==> config.mk <==
export PLATFORM = asap7
export DESIGN_NAME = hd_arb
export DESIGN_NICKNAME = d
export VERILOG_FILES = /design/src/rtl/hd_arb.sv
export SDC_FILE = /design/constraint.sdc
export NUM_CORES = 1
export LEC_CHECK = 0
export BUFFER_PORTS_ARGS = -buffer_cell BUFx4_ASAP7_75t_R
export CORE_MARGIN = 3
export CORE_UTILIZATION = 54
export CORNER = TC
export DETAILED_ROUTE_END_ITERATION = 10
export GPL_ROUTABILITY_DRIVEN = 0
export PLACE_DENSITY = 0.95
export REMOVE_ABC_BUFFERS = 1
export SLEW_MARGIN = 0
export SYNTH_ARGS = -nofsm -noshare
export SYNTH_HDL_FRONTEND = slang
export SYNTH_SLANG_ARGS = --single-unit
==> constraint.sdc <==
# times in ps, capacitances in fF
create_clock -name clk -period 550 [get_ports clk]
set_input_delay 110 -clock clk [delete_from_list [all_inputs] [get_ports clk]]
set_output_delay 110 -clock clk [all_outputs]
set_load 10 [all_outputs]
==> src/rtl/hd_arb.sv <==
// hd_arb: round-robin arbiter and sequencer sharing one Hamming decoder pipeline between NREQ requesters.
// Define HD_ARB_STATS_EN to add the saturating response counter output stat_cnt.
module hd_arb #(
    parameter  int K    = 8,
    parameter  int NREQ = 4,
    parameter  int LAT  = 4,
    localparam int M    = (K <= 1)  ? 2 : (K <= 4)  ? 3 : (K <= 11)  ? 4 :
                          (K <= 26) ? 5 : (K <= 57) ? 6 : (K <= 120) ? 7 : 8,
    localparam int TW   = $clog2(NREQ),
    localparam int CW   = K + M
) (
    input  logic                 clk,
    input  logic                 rst,
    input  logic [NREQ-1:0]      req_vld,
    output logic [NREQ-1:0]      req_rdy,
    input  logic [NREQ*CW-1:0]   req_cw,
    output logic [CW-1:0]        hd_cin,
    output logic                 hd_cvld,
    input  logic [K-1:0]         hd_dout,
    input  logic                 hd_dvld,
    output logic [NREQ-1:0]      rsp_vld,
    output logic [K-1:0]         rsp_data,
    input  logic                 drain,
    output logic                 idle,
    output logic                 seq_err
`ifdef HD_ARB_STATS_EN
    ,
    output logic [15:0]          stat_cnt
`endif
);
    localparam int IW = $clog2(LAT + 2);

    typedef enum logic [1:0] {S_RUN, S_DRAIN, S_IDLE} state_t;
    state_t state, state_nxt;

    logic [TW-1:0]  ptr;
    logic [TW-1:0]  gnt_idx;
    logic           gnt_found;
    logic [TW:0]    cand;
    logic           gnt_en;
    logic           xfer;
    logic [CW-1:0]  cw_arr [NREQ];
    logic [TW-1:0]  cin_tag;
    logic [LAT-1:0] vld_pipe;
    logic [TW-1:0]  tag_pipe [LAT];
    logic           tagvld_out;
    logic [TW-1:0]  tag_out;
    logic [IW-1:0]  inflight, inflight_nxt;
    logic [IW-1:0]  mask_cnt;
    logic           chk_en;

    for (genvar i = 0; i < NREQ; i++) begin : g_cw
        assign cw_arr[i] = req_cw[i*CW +: CW];
    end

    // Rotating search starting at ptr; first asserted valid wins.
    always_comb begin
        gnt_found = 1'b0;
        gnt_idx   = '0;
        cand      = '0;
        for (int k = 0; k < NREQ; k++) begin
            cand = {1'b0, ptr} + (TW+1)'(k);
            if (cand >= (TW+1)'(NREQ))
                cand = cand - (TW+1)'(NREQ);
            if (!gnt_found && req_vld[cand[TW-1:0]]) begin
                gnt_found = 1'b1;
                gnt_idx   = cand[TW-1:0];
            end
        end
    end

    // rst gates grants directly so req_rdy is low for the whole reset window.
    assign gnt_en = rst && (state == S_RUN) && !drain;
    assign xfer   = gnt_en && gnt_found;

    always_comb begin
        req_rdy = '0;
        if (xfer)
            req_rdy[gnt_idx] = 1'b1;
    end

    always_ff @(posedge clk or negedge rst) begin
        if (!rst) begin
            ptr     <= '0;
            hd_cin  <= '0;
            hd_cvld <= 1'b0;
            cin_tag <= '0;
        end else begin
            hd_cvld <= xfer;
            if (xfer) begin
                hd_cin  <= cw_arr[gnt_idx];
                cin_tag <= gnt_idx;
                ptr     <= (gnt_idx == TW'(NREQ-1)) ? '0 : gnt_idx + TW'(1);
            end
        end
    end

    // Tag pipeline mirrors the decoder latency so tags line up with hd_dvld.
    always_ff @(posedge clk or negedge rst) begin
        if (!rst) begin
            vld_pipe <= '0;
            for (int s = 0; s < LAT; s++)
                tag_pipe[s] <= '0;
        end else begin
            vld_pipe[0] <= hd_cvld;
            tag_pipe[0] <= cin_tag;
            for (int s = 1; s < LAT; s++) begin
                vld_pipe[s] <= vld_pipe[s-1];
                tag_pipe[s] <= tag_pipe[s-1];
            end
        end
    end

    assign tagvld_out = vld_pipe[LAT-1];
    assign tag_out    = tag_pipe[LAT-1];

    always_comb begin
        rsp_vld = '0;
        for (int t = 0; t < NREQ; t++)
            rsp_vld[t] = tagvld_out && (tag_out == TW'(t));
    end

    assign rsp_data = hd_dout;

    // Counts from the accepting cycle, so it includes the word sitting in hd_cin.
    always_comb begin
        inflight_nxt = inflight;
        if (xfer && !tagvld_out)
            inflight_nxt = inflight + IW'(1);
        else if (!xfer && tagvld_out)
            inflight_nxt = inflight - IW'(1);
    end

    always_ff @(posedge clk or negedge rst) begin
        if (!rst)
            inflight <= '0;
        else
            inflight <= inflight_nxt;
    end

    // Looking at the post-retire count lets IDLE follow the last strobe by one cycle.
    always_comb begin
        state_nxt = state;
        case (state)
            S_RUN:   if (drain) state_nxt = S_DRAIN;
            S_DRAIN: begin
                if (!drain)
                    state_nxt = S_RUN;
                else if (inflight_nxt == '0 && !hd_cvld)
                    state_nxt = S_IDLE;
            end
            S_IDLE:  if (!drain) state_nxt = S_RUN;
            default: state_nxt = S_RUN;
        endcase
    end

    always_ff @(posedge clk or negedge rst) begin
        if (!rst)
            state <= S_RUN;
        else
            state <= state_nxt;
    end

    assign idle = (state == S_IDLE);

    // Decoder output is untrusted for LAT+1 cycles after reset (stale or unknown).
    assign chk_en = (mask_cnt == IW'(LAT + 1));

    always_ff @(posedge clk or negedge rst) begin
        if (!rst) begin
            mask_cnt <= '0;
            seq_err  <= 1'b0;
        end else begin
            if (!chk_en)
                mask_cnt <= mask_cnt + IW'(1);
            if (chk_en && (hd_dvld != tagvld_out))
                seq_err <= 1'b1;
        end
    end

`ifdef HD_ARB_STATS_EN
    always_ff @(posedge clk or negedge rst) begin
        if (!rst)
            stat_cnt <= '0;
        else if (state == S_IDLE && state_nxt == S_RUN)
            stat_cnt <= '0;
        else if (tagvld_out && stat_cnt != 16'hFFFF)
            stat_cnt <= stat_cnt + 16'd1;
    end
`else
    // No response statistics in this build.
`endif

endmodule

### Yosys cells after proc, flatten, opt, wreduce, memory -nomap -nowiden

Index checks and enable logic that the tools add are counted.

* add/subtract/negate cells: 11
* magnitude comparators: 11
* equality and inequality tests: 11
* multiplexer cells: 34
* bitwise logic cells: 1
* reductions and logical operators: 26

Operators with widths (count)
* $mux W2: 13
* $bmux W12 S2: 1
* $mux W12: 2
* $logic_and A1 B1 Y1: 15
* $lt A2 B3 Y1 const B: 5
* $ge A3 B3 Y1 const B: 4
* $mux W1: 9
* $bmux W1 S2: 4
* $eq A2 B2 Y1 const B: 4
* $sub A2 B1 Y2 const B: 4
* $logic_not A1 Y1: 7
* $add A2 B2 Y3 const B: 2
* $add A3 B1 Y3 const B: 2
* $mux W3: 2
* $pmux W2 S3: 1
* $eq A2 B1 Y1 const B: 2
* $logic_not A2 Y1: 2
* $mux W4: 1
* $ne A2 B2 Y1 const B: 2
* $add A2 B1 Y3 const B: 1
* $eq A3 B3 Y1 const B: 1
* $ge A2 B3 Y1 const B: 1
* $logic_not A3 Y1: 1
* $ne A3 B3 Y1 const B: 1
* other kinds (7): 7

* register bits after elaboration: 38
* word-level logic and storage cells: 107

### Logic depth before layout (Yosys ltp)

Gate-level depths: netlist of run 1.

* word-level depth: 24
* mapped depth: 8
* gate-level depth less buffers: 7

### Worst setup path after synthesis of run 1

No wires, ideal clock.

* path type: input -> output
* from: input req_vld[1]
* to: output req_rdy[1]
* arrival time: 294.1 ps
* slack: 145.9 ps
* stages on the path: 6
* buffers on the path: 2
* path through: OR4x1 -> NAND2x1 -> BUFx3 -> NOR2x1 -> BUFx3 -> AND2x2

* longest elaborated chain between the ends: 17
* elaborated cells on any way between the ends: 29
* those cells by class: 2 x order compare; 19 x mux; 8 x reduce/logical

RTL lines
* from (decl): line 14 `input logic [NREQ-1:0] req_vld,`
* $bmux W1 S2: line 65 `if (!gnt_found && req_vld[cand[TW-1:0]]) begin`
* $mux W1 (implied by the code): line 65
* $mux W1: line 65
* $logic_not A1 Y1: line 65
* $logic_and A1 B1 Y1: line 65
* $mux W1: line 65
* $logic_not A1 Y1: line 65
* $logic_and A1 B1 Y1: line 65
* $mux W1: line 65
* $logic_not A1 Y1: line 65
* $logic_and A1 B1 Y1: line 65
* $mux W2: line 65
* $lt A2 B3 Y1 (implied by the code) or $ge A2 B1 Y1 (tied branches): line 79 `req_rdy[gnt_idx] = 1'b1;`
* $logic_and A1 B1 Y1 (implied by the code): line 79
* $mux W1 (implied by the code): line 79
* $demux W1 S2: line 79
* $mux W4 (*): line 78 `if (xfer)`
* to (decl): line 15 `output logic [NREQ-1:0] req_rdy,`

Mark *: on every way between the ends. The rest lies on a longest branch, timed or not. The select of a mux whose other input is x is not followed.

### Worst setup path in the final report of run 1

* from: input req_vld[0]
* to: output req_rdy[1]

The elaborated chain is that of the path after synthesis.

==> qor.txt, run 1 <==
LOGIC SYNTHESIS
------------------------------------------------------------------------------------------------------
Sequential element share of the synthesized area                                                 48.2%
Number of different library cells in the post-synthesis netlist                                     32
Post-Synthesis Cells                                                                               211
Fraction of synthesis flops using an asynchronous set or reset pin                                100%
Per-instance average area after synthesis                                                  0.142 sq um
Post-synthesis instance area                                                                29.9 sq um
Top FF cell, synth                                                                         DFFASRHQNx1
YS warnings                                                                                          1
Post-synthesis sequential element count                                                             38

GLOBAL ROUTE
------------------------------------------------------------------------------------------------------
Total global-route track usage                                                                   5.39%
Largest net degree at the start of global routing                                                   39
Via count of the first global-routing pass                                                        2324
Total global routing overflow                                                                        0
Global-route wire length before repair                                                         1210 um

RUN STATUS
------------------------------------------------------------------------------------------------------
Result of the run                                                                         finished clean

CLOCKING
------------------------------------------------------------------------------------------------------
CTS tree                                                                                          done
Clock sinks                                                                                         38
Bufs on Longest Clock Path                                                                           2
Root buffer cell                                                                                 BUFx2
Total of hold buffers inserted after clock tree synthesis                                            0
Source-to-sink clock delay at the later pin of the worst-skew pair                               54 ps
Post-CTS Setup Repair Bufs                                                                           0
Clock transition at the register clock pins on the worst setup and hold paths after CTS          36 ps
Resized Gates After CTS                                                                              0
Maximum level of the CTS H-tree                                                                      2
Number of buffers created by CTS                                                                     5

PLACED DESIGN
------------------------------------------------------------------------------------------------------
Placement-stage cell area                                                                   39.9 sq um
Buffers added on ports                                                                              78
Cell total after placement                                                                         367
HPWL reported at the end of detailed placement                                                  675 um

POWER
------------------------------------------------------------------------------------------------------
Overall Power                                                                                   381 uW
Power spent charging and discharging nets                                                       160 uW
Power density normalized to cell area                                                     9380 mW/mm^2
Leak                                                                                           29.9 nW
Reg power frac                                                                                   36.7%
Clk pwr share                                                                                    11.6%
Comb pwr share                                                                                   51.7%
IR drop worst, VDD                                                                             2.06 mV
Int Power                                                                                       221 uW
Switching part of the total                                                                      42.0%

SETUP PATH
------------------------------------------------------------------------------------------------------
Critical Path Sink Type                                                                    output port
Critical path launch point                                                                  req_vld[0]
CP Max Fanout                                                                                       19
Startpoint-to-endpoint class of the critical path                                         input pin to output port
Startpoint of the worst register-to-register path                                         state[1]$_DFFE_PN0P_
Required time reported for the critical path endpoint                                           440 ps
Arrival time reported for the critical path endpoint                                            337 ps
Worst setup SP type                                                                          input pin

FINISH
------------------------------------------------------------------------------------------------------
Fraction of final layout cells with drive strength greater than 1                                39.3%
Final Core Density                                                                               78.2%
Leading cell type in the layout, fill and taps excluded                                          BUFx4
Count of nets after finishing                                                                      386
Layout area overhead                                                                             36.0%
Most used cells in the layout excluding fill and tap cells                                BUFx4 (78), INVx1 (50), DFFASRHQNx1 (38), TIEHIx1 (38), AO21x1 (19)
Final cell count without fillers                                                                   375
Post-route cell area                                                                        40.6 sq um
Count of antenna diodes in the layout                                                                0

TIMING
------------------------------------------------------------------------------------------------------
RSZ-0062 raised after global routing                                                             false
Final setup viols                                                                                    0
Max transition margin                                                                            63.5%
Max Clock Freq                                                                                2240 MHz
Actual slew at the worst max-slew pin                                                           117 ps
Time the final worst path needs with I/O delays and setup                                       447 ps
Total count of hold-check failures in the final report                                               0
Part of the cycle the worst path needs                                                           81.3%
Setup tns final                                                                                   0 ps
Pins over their slew limit                                                                           0
Skew final                                                                                     5.03 ps

DETAILED ROUTING
------------------------------------------------------------------------------------------------------
Routed Wire Length                                                                              808 um
Antenna-violating nets left                                                                          0
Total via count after detailed routing                                                            2347
DR WL/cell                                                                                     2.15 um
Count of routing violations after the opening detailed-route iteration                              78
DR DRC count                                                                                         0
First-pass detailed-route iteration total                                                            4
Vias per cell                                                                                     6.26

FLOORPLAN
------------------------------------------------------------------------------------------------------
Floorplan die width                                                                            13.4 um
Chip Height                                                                                    13.4 um
Total number of placement rows                                                                      26
Die Footprint                                                                                181 sq um
Top-level port count                                                                                95
Initial Utilization                                                                              57.5%
Floorplan core area                                                                         51.9 sq um

FLOW RUN
------------------------------------------------------------------------------------------------------
Max-Cap Viols                                                                                        0

MIN PATH
------------------------------------------------------------------------------------------------------
Type of the tightest min-delay check                                                      register to register
Hold Startpoint                                                                           tag_pipe[6]$_DFF_PN0_

[registers in the layout (all words and copies together), names as in the netlist]
signal	flops
cin_tag	2
hd_cin	12
hd_cvld	1
inflight	3
mask_cnt	3
ptr	2
seq_err	1
state	2
tag_out	2
tag_pipe	6
vld_pipe	4
[per-stage QoR]
step / setup slack, ps / hold WS (ps)
3_3_place_gp: 108 / 47.2
2_1_floorplan: 86.2 / 46.6
6_report: 103 / 42.1
4_1_cts: 105 / 42.1
5_1_grt: 98.6 / 44.3
3_5_place_dp: 105 / 47.5
[path summary, 6_finish.rpt]
check | end | slack [ps] | depth (start not counted)
setup / recovery | req_rdy[1] | 103 | 7
hold / removal | tag_pipe[4]$_DFF_PN0_ | 42 | 1
setup reg to reg | hd_cin[10]$_DFFE_PN0P_ | 237 | 7
hold reg to reg | tag_pipe[4]$_DFF_PN0_ | 42 | 1
max in group asynchronous | hd_cin[3]$_DFFE_PN0P_ | 428 | 2
min in group asynchronous | tag_out[0]$_DFF_PN0_ | 88 | 2
[worst max-delay path: stages]
cell     delay, ps
BUFx4           26
OR4x1           47
NAND2x1         24
BUFx3           43
NOR2x1          23
AND2x2          24
BUFx4           35
[power groups by stage]
stage	clock [mW]	sequential (mW)	combinational, mW
after global routing	0.0467	0.142	0.205
final	0.0442	0.140	0.197
after floorplan	0	0.140	0.144
after CTS	0.0445	0.140	0.198
after detailed placement	0	0.143	0.198
after global placement	0	0.142	0.195
[layer usage]
metal / wire, um / vias up / track usage, % / share of wire, %
M1: - / 870 / - / -
M2: 209 / 1199 / 8.61 / 26
M3: 336 / 196 / 9.21 / 42
M4: 134 / 74 / 4.30 / 17
M5: 123 / 8 / 4.70 / 15
M6: 3 / 0 / 0.338 / 0.37
M7: 0 / - / 0 / 0
[kinds of logic (layout without fill, tap and decap cells)]
kind of cell	count (synthesis)	in the layout	share of synthesized area (%)
XOR/XNOR	7	7	3.76
AO/OA/AOI/OAI	51	51	20.9
AND/OR/NAND/NOR	47	47	14.4
other	1	38	0.146
buffers and inverters	67	142	12.5
flip-flops	38	38	48.2
[final cells by class]
| cell class | count | area, sq um |
|---|---|---|
| tie | 38 | 1.66 |
| fill | 225 | 11.3 |
| tap | 52 | 1.52 |
| inverter | 51 | 2.26 |
| sequential | 38 | 14.4 |
| multi-input combinational | 105 | 11.7 |
| timing repair buffer | 83 | 8.40 |
| clock inverter | 2 | 0.146 |
| clock buffer | 6 | 0.539 |
[Yosys cell counts, drive strengths merged, types with 2 or more instances]
master / instances / share of area [%]
OR3: 2 / 0.59
DFFASRHQN: 38 / 48
INV: 51 / 7.6
NOR2: 2 / 0.59
BUF: 16 / 4.9
AO21: 21 / 6.2
AND2: 13 / 4.0
AND3: 9 / 2.7
AO222: 5 / 2.9
NAND2: 13 / 3.8
AO221: 3 / 1.5
AOI221: 6 / 4.1
AOI21: 4 / 1.6
XNOR2: 6 / 3.2
OA21: 3 / 1.0
OR4: 3 / 1.0
AND4: 3 / 1.0
OAI21: 2 / 0.78
AO32: 5 / 2.0
(Power assumes the default switching activity.)
==> inputs of run 2 (changes only) <==
CORE_UTILIZATION = 50   (was 54)
PLACE_DENSITY = 0.9   (was 0.95)
clock period = 425 ps   (was 550 ps; I/O delays follow)
==> run 2 against run 1 <==
Sequential share of layout area down 0.40 points. Clock power up 49%. Global-route usage down 0.29 points. First-iteration DRC count down 6.4%. Flip-flop and latch count unchanged. Wire length up 0.74%. Sequential power up 29%. Combinational power up 29%. Clock skew up 0.069 ps.
==> qor.txt, run 2 (synthesis results as in run 1) <==
RUN STATUS
------------------------------------------------------------------------------------------------------
Result of the run                                                                         finished clean   unchanged

FLOORPLAN
------------------------------------------------------------------------------------------------------
Initial Utilization                                                                              53.4%   was 57.5%
Floorplan die width                                                                            13.7 um   was 13.4 um
Floorplan core area                                                                         55.9 sq um   was 51.9 sq um
Total number of placement rows                                                                      27   was 26
Chip Height                                                                                    13.7 um   was 13.4 um
Die Footprint                                                                                188 sq um   was 181 sq um
Top-level port count                                                                                95   unchanged

FINISH
------------------------------------------------------------------------------------------------------
Register area                                                                               14.4 sq um   unchanged
Fraction of final layout cells with drive strength greater than 1                                39.9%   was 39.3%
Post-route cell area                                                                        41.1 sq um   was 40.6 sq um
Multi-input gate area                                                                       11.7 sq um   unchanged
Layout area overhead                                                                             37.5%   was 36.0%
Registers with the highest flip-flop counts                                               hd_cin x12, tag_pipe x6, vld_pipe x4   unchanged
Count of antenna diodes in the layout                                                                0   unchanged
Count of nets after finishing                                                                      389   was 386
Most used cells in the layout excluding fill and tap cells                                BUFx4 (78), INVx1 (50), DFFASRHQNx1 (38), TIEHIx1 (38), AO21x1 (19)   unchanged
Final cell count without fillers                                                                   380   was 375
Largest register FFs                                                                                12   unchanged
Total of fill cells in the finished design                                                         280   was 225
Leading cell type in the layout, fill and taps excluded                                          BUFx4   unchanged
Register with the most flip-flops                                                               hd_cin   unchanged

DETAILED ROUTING
------------------------------------------------------------------------------------------------------
M4 Wirelength                                                                                   142 um   was 134 um
WL M2                                                                                           198 um   was 209 um
DR WL/cell                                                                                     2.14 um   was 2.15 um
Count of routing violations after the opening detailed-route iteration                              73   was 78
Antenna-violating nets left                                                                          0   unchanged
Vias per cell                                                                                     6.17   was 6.26
Routed length on M3                                                                             325 um   was 336 um
Total via count after detailed routing                                                            2345   was 2347
First-pass detailed-route iteration total                                                            4   unchanged
Routed Wire Length                                                                              814 um   was 808 um
Uppermost layer routed                                                                              M6   unchanged
DR DRC count                                                                                         0   unchanged

TIMING
------------------------------------------------------------------------------------------------------
Skew final                                                                                     5.10 ps   was 5.03 ps
Final setup viols                                                                                    0   unchanged
Total count of hold-check failures in the final report                                               0   unchanged
Setup tns final                                                                                   0 ps   unchanged
Max Clock Freq                                                                                2600 MHz
Pins over their slew limit                                                                           0   unchanged
Part of the cycle the worst path needs                                                           90.5%
Actual slew at the worst max-slew pin                                                           114 ps   was 117 ps
Time the final worst path needs with I/O delays and setup                                       385 ps
Max transition margin                                                                            64.3%   was 63.5%
RSZ-0062 raised after global routing                                                             false   unchanged

PLACED DESIGN
------------------------------------------------------------------------------------------------------
HPWL reported at the end of detailed placement                                                  682 um   was 675 um
Placement-stage cell area                                                                   40.3 sq um   was 39.9 sq um
Cell total after placement                                                                         372   was 367
Buffers added on ports                                                                              78   unchanged

GLOBAL ROUTE
------------------------------------------------------------------------------------------------------
Total global routing overflow                                                                        0   unchanged
Total global-route track usage                                                                   5.10%   was 5.39%
Via count of the first global-routing pass                                                        2315   was 2324
Global-route wire length before repair                                                         1220 um   was 1210 um
Largest net degree at the start of global routing                                                   39   unchanged

SETUP PATH
------------------------------------------------------------------------------------------------------
Critical path launch point                                                                state[1]$_DFFE_PN0P_   was req_vld[0]
Crit-path cells                                                                           AND4x1 > NAND2x1 > INVx3 > AND3x2 > BUFx4   was BUFx4 > OR4x1 > NAND2x1 > BUFx3 > NOR2x1 > AND2x2 > BUFx4
Number of buffer and inverter stages on the critical path                                            2   was 3
CP Depth                                                                                             5   was 7
Startpoint-to-endpoint class of the critical path                                         register to output port   was input pin to output port
Required time reported for the critical path endpoint                                           340 ps   was 440 ps
Biggest cell delay along the critical path                                                       83 ps   was 47 ps
Register-to-register path setup slack                                                           116 ps   was 237 ps
Worst setup SP type                                                                           register   was input pin
Cell depth of the worst flop-to-flop path                                                            7   unchanged
Master of the slowest instance on the critical path                                        DFFASRHQNx1   was OR4x1
Top delay family on crit path                                                             simple AND/OR/NAND/NOR gates   unchanged
Arrival time reported for the critical path endpoint                                            300 ps   was 337 ps
RR Endpoint                                                                               hd_cin[9]$_DFFE_PN0P_   was hd_cin[10]$_DFFE_PN0P_
CP Max Fanout                                                                                        7   was 19
Startpoint of the worst register-to-register path                                         state[1]$_DFFE_PN0P_   unchanged
Worst setup path end                                                                        req_rdy[2]   was req_rdy[1]
Critical Path Sink Type                                                                    output port   unchanged

FLOW RUN
------------------------------------------------------------------------------------------------------
Max-Cap Viols                                                                                        0   unchanged

CLOCKING
------------------------------------------------------------------------------------------------------
Root buffer cell                                                                                 BUFx2   unchanged
Maximum level of the CTS H-tree                                                                      2   unchanged
Number of buffers created by CTS                                                                     5   unchanged
Bufs on Longest Clock Path                                                                           2   unchanged
Source-to-sink clock delay at the later pin of the worst-skew pair                               53 ps   was 54 ps
CTS tree                                                                                          done   unchanged
Total of hold buffers inserted after clock tree synthesis                                            0   unchanged
Post-CTS Setup Repair Bufs                                                                           0   unchanged
Clock sinks                                                                                         38   unchanged
Clock transition at the register clock pins on the worst setup and hold paths after CTS          36 ps   about the same
Resized Gates After CTS                                                                              0   unchanged

POWER
------------------------------------------------------------------------------------------------------
Overall Power                                                                                   501 uW   was 381 uW
IR drop worst, VDD                                                                             2.98 mV   was 2.06 mV
Power density normalized to cell area                                                     12200 mW/mm^2   was 9380 mW/mm^2
Leak                                                                                           30.7 nW   was 29.9 nW

MIN PATH
------------------------------------------------------------------------------------------------------
Type of the tightest min-delay check                                                      register to register   unchanged

-- run 2: worst min-delay path by stage --
stage,endpoint,start,cells after the start
3_3_place_gp,tag_pipe[4]$_DFF_PN0_,tag_pipe[6]$_DFF_PN0_,1
6_report,tag_pipe[2]$_DFF_PN0_,tag_pipe[4]$_DFF_PN0_,1
2_1_floorplan,tag_out[0]$_DFF_PN0_,tag_pipe[2]$_DFF_PN0_,1
5_1_grt,tag_pipe[2]$_DFF_PN0_,tag_pipe[4]$_DFF_PN0_,1
3_5_place_dp,tag_pipe[2]$_DFF_PN0_,tag_pipe[4]$_DFF_PN0_,1
4_1_cts,tag_pipe[2]$_DFF_PN0_,tag_pipe[4]$_DFF_PN0_,1
-- run 2: layer usage --
metal,GRT usage (%),vias to the layer above
M1,-,876
M2,7.65,1192
M5,5.25,8
M3,8.17,183
M7,0,-
M6,0.316,0
M4,4.61,86
-- run 2: per-stage QoR --
step	hold slack [ps]	setup WS, ps	utilization (%)
after floorplan	46.6	11.2	-
after global placement	46.7	68.5	72.0
after detailed placement	47.0	65.1	72.0
after CTS	39.3	39.0	73.5
after global routing	40.8	28.2	73.5
final	39.9	40.2	73.5
-- run 2: power breakdown --
part | switching, mW | internal [mW]
Combinational | 0.144 | 0.110
Clock | 0.0352 | 0.0308
Sequential | 0.0262 | 0.155
Total | 0.205 | 0.296
-- run 2: cell type report --
cell class	instances	share of cell area, %
flip-flops and latches	38	35.1
inverters	51	5.50
clock buffers	7	1.81
well taps	54	3.83
tie cells	38	4.05
repair buffers	86	21.1
multi-input cells	105	28.5
clock inverters	1	0.213
==> inputs of run 3 (changes only) <==
CORE_UTILIZATION = 40   (was 50)
PLACE_DENSITY = 0.76   (was 0.9)
==> run 3 against run 2 <==
Global-route usage fell by 0.61 points. Core utilization fell by 16 points. Maximum frequency fell by 5.0%. Die area rose by 14%. Via count fell by 1.4%. Largest cell class unchanged.
==> qor.txt, run 3 (synthesis results as in run 1) <==
TIMING
------------------------------------------------------------------------------------------------------
Part of the cycle the worst path needs                                                           95.3%   was 90.5%
Actual slew at the worst max-slew pin                                                           114 ps   about the same
Skew final                                                                                     4.85 ps   was 5.10 ps
Final setup margin                                                                             20.1 ps   was 40.2 ps
Max transition margin                                                                            64.5%   was 64.3%
Time the final worst path needs with I/O delays and setup                                       405 ps   was 385 ps
RSZ-0062 raised after global routing                                                             false   unchanged
Max Clock Freq                                                                                2470 MHz   was 2600 MHz
Final setup viols                                                                                    0   unchanged
Total count of hold-check failures in the final report                                               0   unchanged
Setup tns final                                                                                   0 ps   unchanged
Pins over their slew limit                                                                           0   unchanged

POWER
------------------------------------------------------------------------------------------------------
IR drop worst, VDD                                                                             2.69 mV   was 2.98 mV
Overall Power                                                                                   500 uW   was 501 uW
Leak                                                                                           30.5 nW   was 30.7 nW
Power density normalized to cell area                                                     12100 mW/mm^2   was 12200 mW/mm^2

FINISH
------------------------------------------------------------------------------------------------------
Most used cells in the layout excluding fill and tap cells                                BUFx4 (78), INVx1 (50), DFFASRHQNx1 (38), TIEHIx1 (38), AO21x1 (19)   unchanged
Fraction of final layout cells with drive strength greater than 1                                39.7%   was 39.9%
Count of antenna diodes in the layout                                                                0   unchanged
Largest register FFs                                                                                12   unchanged
Multi-input gate area                                                                       11.7 sq um   unchanged
Final cell count without fillers                                                                   387   was 380
Leading cell type in the layout, fill and taps excluded                                          BUFx4   unchanged
Count of nets after finishing                                                                      388   was 389
Total of fill cells in the finished design                                                         394   was 280
Register with the most flip-flops                                                               hd_cin   unchanged
Registers with the highest flip-flop counts                                               hd_cin x12, tag_pipe x6, vld_pipe x4   unchanged
Layout area overhead                                                                             38.0%   was 37.5%
Register area                                                                               14.4 sq um   unchanged

GLOBAL ROUTE
------------------------------------------------------------------------------------------------------
Total global routing overflow                                                                        0   unchanged
Via count of the first global-routing pass                                                        2190   was 2315
Total global-route track usage                                                                   4.49%   was 5.10%
Largest net degree at the start of global routing                                                   39   unchanged
Global-route wire length before repair                                                         1190 um   was 1220 um

SETUP PATH
------------------------------------------------------------------------------------------------------
Master of the slowest instance on the critical path                                        DFFASRHQNx1   unchanged
Worst setup SP type                                                                           register   unchanged
Arrival time reported for the critical path endpoint                                            320 ps   was 300 ps
Required time reported for the critical path endpoint                                           340 ps   about the same
Crit-path cells                                                                           INVx1 > AO21x1 > AO221x1 > AND3x2 > BUFx4   was AND4x1 > NAND2x1 > INVx3 > AND3x2 > BUFx4
Biggest cell delay along the critical path                                                       77 ps   was 83 ps
Startpoint-to-endpoint class of the critical path                                         register to output port   unchanged
Critical Path Sink Type                                                                    output port   unchanged
CP Max Fanout                                                                                        8   was 7

PLACED DESIGN
------------------------------------------------------------------------------------------------------
Buffers added on ports                                                                              78   unchanged
Minimum setup slack after placement                                                            53.5 ps   was 65.1 ps
HPWL reported at the end of detailed placement                                                  673 um   was 682 um
Cell total after placement                                                                         379   was 372

MIN PATH
------------------------------------------------------------------------------------------------------
Type of the tightest min-delay check                                                      register to register   unchanged

DETAILED ROUTING
------------------------------------------------------------------------------------------------------
Routed Wire Length                                                                              804 um   was 814 um
First-pass detailed-route iteration total                                                            4   unchanged
WL M2                                                                                           229 um   was 198 um
Count of routing violations after the opening detailed-route iteration                              38   was 73
DR DRC count                                                                                         0   unchanged
Antenna-violating nets left                                                                          0   unchanged
M4 Wirelength                                                                                   143 um   was 142 um
Total via count after detailed routing                                                            2312   was 2345
Routed length on M3                                                                             314 um   was 325 um
Vias per cell                                                                                     5.97   was 6.17
DR WL/cell                                                                                     2.08 um   was 2.14 um

CLOCKING
------------------------------------------------------------------------------------------------------
Number of buffers created by CTS                                                                     5   unchanged
CTS tree                                                                                          done   unchanged
Resized Gates After CTS                                                                              0   unchanged
Post-CTS Setup Repair Bufs                                                                           0   unchanged
Source-to-sink clock delay at the later pin of the worst-skew pair                               53 ps   about the same
Bufs on Longest Clock Path                                                                           2   unchanged
Clock sinks                                                                                         38   unchanged
Total of hold buffers inserted after clock tree synthesis                                            0   unchanged
Maximum level of the CTS H-tree                                                                      2   unchanged
Clock transition at the register clock pins on the worst setup and hold paths after CTS          35 ps   was 36 ps
Root buffer cell                                                                                 BUFx2   unchanged

RUN STATUS
------------------------------------------------------------------------------------------------------
Result of the run                                                                         finished clean   unchanged

FLOORPLAN
------------------------------------------------------------------------------------------------------
Floorplan die width                                                                            14.6 um   was 13.7 um
Top-level port count                                                                                95   unchanged
Chip Height                                                                                    14.6 um   was 13.7 um
Total number of placement rows                                                                      31   was 27
Die Footprint                                                                                214 sq um   was 188 sq um
Initial Utilization                                                                              41.6%   was 53.4%
Floorplan core area                                                                         71.9 sq um   was 55.9 sq um

FLOW RUN
------------------------------------------------------------------------------------------------------
Max-Cap Viols                                                                                        0   unchanged

## run 3: cell types whose count changed in the layout (fill, tap and decap cells not counted), sizes merged
cell  change
INV       -1
## run 3: worst max-delay path, delay by kind of cell, from the launching register on
family,cells,cell delay (ps)
AND/OR/NAND/NOR,1,39
buffers and inverters,2,63
flip-flops,1,77
AO/OA/AOI/OAI,2,85
## run 3: per-stage QoR
step / hold WS [ps] / utilization, % / cell area, sq um
after CTS: 41.9 / 57.4 / 41.2
after global routing: 42.9 / 57.4 / 41.2
after global placement: 47.2 / 56.2 / 40.4
final: 41.7 / 57.4 / 41.2
after detailed placement: 47.3 / 56.2 / 40.4
after floorplan: 46.6 / - / 30.0
## run 3: power breakdown
group / switching (mW) / leakage [nW] / internal [mW]
logic: 0.143 / 22.8 / 0.110
registers: 0.0264 / 6.69 / 0.155
clock network: 0.0341 / 0.955 / 0.0319
## run 3: path summary, 6_finish.rpt
path	from	to	slack, ps	depth (start not counted)
worst min-delay path	tag_pipe[7]$_DFF_PN0_	tag_pipe[5]$_DFF_PN0_	42	1
max in group asynchronous	rst	hd_cin[8]$_DFFE_PN0P_	329	2
min in group asynchronous	rst	vld_pipe[0]$_DFF_PN0_	65	2
worst max register to register	ptr[1]$_DFFE_PN0P_	hd_cin[9]$_DFFE_PN0P_	96	7
worst max-delay path	ptr[1]$_DFFE_PN0P_	req_rdy[2]	20	5
worst min register to register	tag_pipe[7]$_DFF_PN0_	tag_pipe[5]$_DFF_PN0_	42	1
## run 3: cell type report
cell class	instances	area share, %
clock buffers	8	1.98
inverters	51	5.48
multi-input cells	105	28.4
flip-flops and latches	38	34.9
well taps	62	4.39
tie cells	38	4.03
repair buffers	85	20.8
## run 3: routing by layer
metal / up-vias / track usage [%] / part of all wire [%]
M1: 874 / - / -
M2: 1188 / 7.71 / 28
M3: 169 / 7.19 / 39
M4: 73 / 4.08 / 18
M5: 8 / 3.49 / 14
M6: 0 / 0.284 / 0.37
M7: - / 0 / 0
